$ cat src/rtl/vga_cam_pkg.sv
// ============================================================================
// Module   : vga_cam_pkg
// Brief    : Shared frame geometry, capture state encoding and pixel type.
// Revision : 1.0
// ============================================================================
`default_nettype none

package vga_cam_pkg;

    localparam int H_PIX_DEF   = 320;
    localparam int V_LINES_DEF = 240;
    localparam int FB_ADDR_W   = 17;

    typedef enum logic [1:0] {
        IDLE = 2'd0,
        SYNC = 2'd1,
        CAPT = 2'd2
    } cam_state_e;

    typedef logic [15:0] rgb565_t;

endpackage

`default_nettype wire

$ cat src/rtl/cam_edge_detect.sv
// ============================================================================
// Module   : cam_edge_detect
// Brief    : Registers one camera control input and flags its edges.
// Revision : 1.0
// ============================================================================
`default_nettype none

module cam_edge_detect (
    input  logic clk,
    input  logic reset,
    input  logic i_d,
    output logic o_q,
    output logic o_rise,
    output logic o_fall
);

    logic r_q;
    logic r_prev;

    always_ff @(posedge clk) begin
        if (reset) begin
            r_q    <= 1'b0;
            r_prev <= 1'b0;
        end else begin
            r_q    <= i_d;
            r_prev <= r_q;
        end
    end

    assign o_q    = r_q;
    assign o_rise = r_q & ~r_prev;
    assign o_fall = ~r_q & r_prev;

endmodule

`default_nettype wire

$ cat src/rtl/ov7670_frame_writer.sv
// ============================================================================
// Module   : ov7670_frame_writer
// Brief    : Pairs OV7670 RGB565 bytes into pixels and writes the frame buffer.
// Revision : 1.0
// ============================================================================
`default_nettype none

module ov7670_frame_writer
    import vga_cam_pkg::*;
#(
    parameter int H_PIX   = H_PIX_DEF,
    parameter int V_LINES = V_LINES_DEF,
    parameter int ADDR_W  = FB_ADDR_W
) (
    input  logic              clk,
    input  logic              reset,
    input  logic              capture_en,
    input  logic              cam_vsync,
    input  logic              cam_href,
    input  logic [7:0]        cam_data,
    output logic              we,
    output logic [ADDR_W-1:0] w_addr,
    output rgb565_t           w_data,
    output logic              busy,
    output logic              frame_done,
    output logic              overflow
);

    localparam int XW = $clog2(H_PIX + 1);
    localparam int YW = $clog2(V_LINES + 1);
    localparam logic [XW-1:0]     C_X_MAX     = XW'(H_PIX);
    localparam logic [YW-1:0]     C_Y_MAX     = YW'(V_LINES);
    localparam logic [ADDR_W-1:0] C_LINE_STEP = ADDR_W'(H_PIX);

    generate
        if ((2 ** ADDR_W) < (H_PIX * V_LINES)) begin : g_addr_w_check
            $error("ADDR_W too small for H_PIX*V_LINES");
        end
    endgenerate

    logic w_vs_q, w_vs_rise, w_vs_fall;
    logic w_href_q, w_href_rise, w_href_fall;
    logic w_unused;

    cam_edge_detect u_vsync_edge (
        .clk    (clk),
        .reset  (reset),
        .i_d    (cam_vsync),
        .o_q    (w_vs_q),
        .o_rise (w_vs_rise),
        .o_fall (w_vs_fall)
    );

    cam_edge_detect u_href_edge (
        .clk    (clk),
        .reset  (reset),
        .i_d    (cam_href),
        .o_q    (w_href_q),
        .o_rise (w_href_rise),
        .o_fall (w_href_fall)
    );

    assign w_unused = ^{w_vs_q, w_href_rise};

    cam_state_e        r_state;
    logic [7:0]        r_data_q;
    logic [7:0]        r_hi_byte;
    logic              r_byte_phase;
    logic [XW-1:0]     r_x;
    logic [YW-1:0]     r_y;
    logic [ADDR_W-1:0] r_line_base;

    always_ff @(posedge clk) begin
        if (reset) begin
            r_state      <= IDLE;
            r_data_q     <= '0;
            r_hi_byte    <= '0;
            r_byte_phase <= 1'b0;
            r_x          <= '0;
            r_y          <= '0;
            r_line_base  <= '0;
            we           <= 1'b0;
            w_addr       <= '0;
            w_data       <= '0;
            busy         <= 1'b0;
            frame_done   <= 1'b0;
            overflow     <= 1'b0;
        end else begin
            r_data_q   <= cam_data;
            we         <= 1'b0;
            frame_done <= 1'b0;
            case (r_state)
                IDLE: begin
                    if (capture_en) r_state <= SYNC;
                end
                SYNC: begin
                    if (!capture_en) begin
                        r_state <= IDLE;
                    end else if (w_vs_fall) begin
                        r_state      <= CAPT;
                        busy         <= 1'b1;
                        r_x          <= '0;
                        r_y          <= '0;
                        r_line_base  <= '0;
                        r_byte_phase <= 1'b0;
                        overflow     <= 1'b0;
                    end
                end
                CAPT: begin
                    // A vsync rise ends the frame at once; only an already-paired pixel still lands.
                    if (w_vs_rise) begin
                        r_state    <= capture_en ? SYNC : IDLE;
                        busy       <= 1'b0;
                        frame_done <= 1'b1;
                    end else if (w_href_q) begin
                        r_byte_phase <= ~r_byte_phase;
                        if (!r_byte_phase) begin
                            r_hi_byte <= r_data_q;
                        end else begin
                            if ((r_x < C_X_MAX) && (r_y < C_Y_MAX)) begin
                                we     <= 1'b1;
                                w_addr <= r_line_base + ADDR_W'(r_x);
                                w_data <= {r_hi_byte, r_data_q};
                            end else begin
                                overflow <= 1'b1;
                            end
                            if (r_x < C_X_MAX) r_x <= r_x + XW'(1);
                        end
                    end
                    // Line end also drops any dangling odd byte via the phase reset.
                    if (w_href_fall) begin
                        r_x          <= '0;
                        r_byte_phase <= 1'b0;
                        if (r_y < C_Y_MAX) begin
                            r_y         <= r_y + YW'(1);
                            r_line_base <= r_line_base + C_LINE_STEP;
                        end
                    end
                end
                default: r_state <= IDLE;
            endcase
        end
    end

endmodule

`default_nettype wire

$ cat config.mk
export PLATFORM = asap7
export DESIGN_NAME = ov7670_frame_writer
export DESIGN_NICKNAME = d
export VERILOG_FILES = /design/src/rtl/vga_cam_pkg.sv /design/src/rtl/cam_edge_detect.sv /design/src/rtl/ov7670_frame_writer.sv
export SDC_FILE = /design/constraint.sdc
export NUM_CORES = 1
export LEC_CHECK = 0
export BUFFER_PORTS_ARGS = -buffer_cell BUFx4_ASAP7_75t_R
export CAP_MARGIN = 15
export CORE_MARGIN = 1
export CORE_UTILIZATION = 60
export CORNER = TC
export DETAILED_ROUTE_END_ITERATION = 12
export PLACE_DENSITY = 0.94
export RECOVER_POWER = 50
export SYNTH_ARGS = -nofsm -noshare
export SYNTH_HDL_FRONTEND = slang
export SYNTH_HIERARCHICAL = 1
export SYNTH_MINIMUM_KEEP_SIZE = 0
export SYNTH_SLANG_ARGS = --single-unit
$ cat constraint.sdc
# times in ps, capacitances in fF
create_clock -name clk -period 670 [get_ports clk]
set_clock_uncertainty 10 [all_clocks]
set_input_delay 100.5 -clock clk [delete_from_list [all_inputs] [get_ports clk]]
set_output_delay 100.5 -clock clk [all_outputs]
set_load 2 [all_outputs]
==> impl_metrics.tcl <==
set metrics [dict create \
    tightest_slew_ps 162 \
    p_int_mw 0.221 \
    pwr_density_cell_mw_per_mm2 4470 \
    fin_area_sq_um 63.3 \
    track_usage_pct 8.23 \
    grt_first_pass_wirelength_mm 1.48 \
    hold_viol 0 \
    crit_slowest_cell "OR5x1" \
    r2r-start "u_vsync_edge/o_q" \
    syn_inst 423 \
    layout.area.seq_sq_um 25.7 \
    root_buffer "BUFx2" \
    grt_pass1_vias 3410 \
    drc 0 \
    htreeDepth 3 \
    cts_setup_buffers 0 \
    cp-end-kind "flip-flop" \
    clockBufferDepth 2 \
    power.total_mw 0.283 \
    ir_drop_mv 1.83 \
    initial_core_util_pct 61.5 \
    drt.antenna.violating_nets 0 \
    max_slew_margin_pct 49.5 \
    finalWirelength_microns 885 \
    nets 474 \
    area_growth_pct 13.9 \
    status "completed" \
    netlist_area_sq_um 55.6 \
    power.switching_mw 0.0614 \
    clkTransAtPathRegs_ps 45 \
    holdBufCountCts 0 \
    cpLargestDelayFamily "simple AND/OR/NAND/NOR gates" \
    fp.dieH_microns 11.6 \
    multi_input_area_sq_um 25.3 \
    m2Wirelength_microns 325 \
    wire_per_inst_microns 1.65 \
    placeableCoreArea_sq_um 90.3 \
    place_area_sq_um 61.0 \
    min_from "capture_en" \
    grt_max_degree 57 \
    hold_class "in -> reg" \
    critPathKind "reg -> reg" \
    m4_usage_pct 2.07 \
    layout-drive-gt1-share_pct 36.7 \
    post-dp-hpwl_microns 637 \
    wl_m4_microns 64 \
    drt-vias-per-instance 6.83 \
    core.rowCount 35 \
    switching_share_pct 21.7 \
    fin_setup_tns_ps 0 \
    grt-busiest-layer "M3" \
    p_comb_share_pct 3.0 \
    overflow 0 \
    path_max_fanout 13 \
    slew_violations 0 \
    slowest_delay_ps 78 \
    rsz0062_at_grt "false" \
    p_seq_share_pct 55.2 \
    ys_warn_count 34 \
    io_pins 50 \
    dieArea_sq_um 135 \
    num_vias 3660 \
    max_cap_violations 0 \
    cts_buffers 9 \
    portBuffers 49 \
    synth_nets 436 \
    gp_congestion 0.513 \
    setup_violations 0 \
    clock_latency_ps 68 \
    syn_avg_cell_area_sq_um 0.131 \
    crit_path_cell_trace "INVx4 -> NOR2x1 -> AND4x1 -> NOR2x2 -> OR5x1 -> OR4x1 -> AOI211x1" \
    fillers 444 \
    arrival_ps 420 \
    antenna_cells 0 \
    critical_path_required_ps 711 \
    m3_length_microns 464 \
    clock_power_share_pct 41.8 \
    cts_tree "done" \
    cp.buffers_inverters 1 \
    drtIter0Drc 161 \
    fmax_mhz 2630 \
    m3_usage_pct 17.9 \
    die_w_microns 11.6 \
    drtPass1Iterations 4 \
    use_m2_pct 16.8 \
    crit_start "u_vsync_edge/o_q" \
    cts_sinks 88 \
    min_period_ps 380 \
    min_period_over_period_pct 56.7 \
    cts_resized 0 \
    cp-start-kind "flip-flop" \
    cellLeakagePower_nw 65.4 \
]
[registers in the layout (all words and copies together) (netlist names)]
name and count:
busy 1, frame_done 1, overflow 1, r_byte_phase 1
r_data_q 8, r_hi_byte 8, r_line_base 11, r_state 2
r_x 9, r_y 8, u_href_edge/o_q 1, u_href_edge/r_prev 1
u_vsync_edge/o_q 1, u_vsync_edge/r_prev 1, w_addr 17, w_data 16
we 1
[cell type report]
type | instances | area share [%]
Inverter | 63 | 4.52
Sequential cell | 88 | 40.5
Timing Repair Buffer | 51 | 8.11
Multi-Input combinational cell | 248 | 39.9
Clock buffer | 13 | 3.29
Clock inverter | 3 | 0.415
Tap cell | 70 | 3.23
[layer usage]
layer / vias up / share of wire [%]
M6: 0 / 0
M4: 36 / 7.2
M7: - / 0
M2: 1972 / 37
M3: 175 / 52
M5: 0 / 3.4
M1: 1477 / -
[placed cells by master, fill, tap and decap left out, drive strengths merged]
master  count
OA22        1
MAJ         1
AOI211      1
AO21       14
XOR2        4
AO32        3
OR5         4
AND3       22
AO221       2
OR4        10
AND5        1
INV        66
OA211      38
NAND2      46
OA21        8
OR2         9
BUF        64
DFFHQN     88
AOI21       4
XNOR2       8
AND2       29
OAI21      16
OR3        15
AND4        3
NOR2        9
[per-stage QoR]
stage | cells | util [%] | hold slack (ps) | setup slack, ps
finish | 536 | 70.1 | 38.1 | 290
global route | 536 | 70.1 | 31.4 | 281
CTS | 536 | 70.1 | 37.7 | 293
detailed placement | 520 | 67.5 | 49.7 | 269
global placement | 520 | 67.5 | 47.9 | 273
floorplan | 423 | - | 45.9 | 342
[power groups by stage]
stage	Sequential (mW)	Clock [mW]	Combinational (mW)
floorplan	0.163	0	0.00620
global placement	0.163	0	0.00835
detailed placement	0.163	0	0.00855
CTS	0.156	0.118	0.00855
global route	0.156	0.123	0.00886
finish	0.156	0.118	0.00846
[final timing paths]
check,end,slack (ps),depth (start not counted)
setup / recovery,r_y[7],290,7
hold / removal,r_state[0],38,2
setup reg to reg,r_y[7],290,7
hold reg to reg,r_y[7],50,1
No activity file was read; power rests on OpenSTA's default activity.
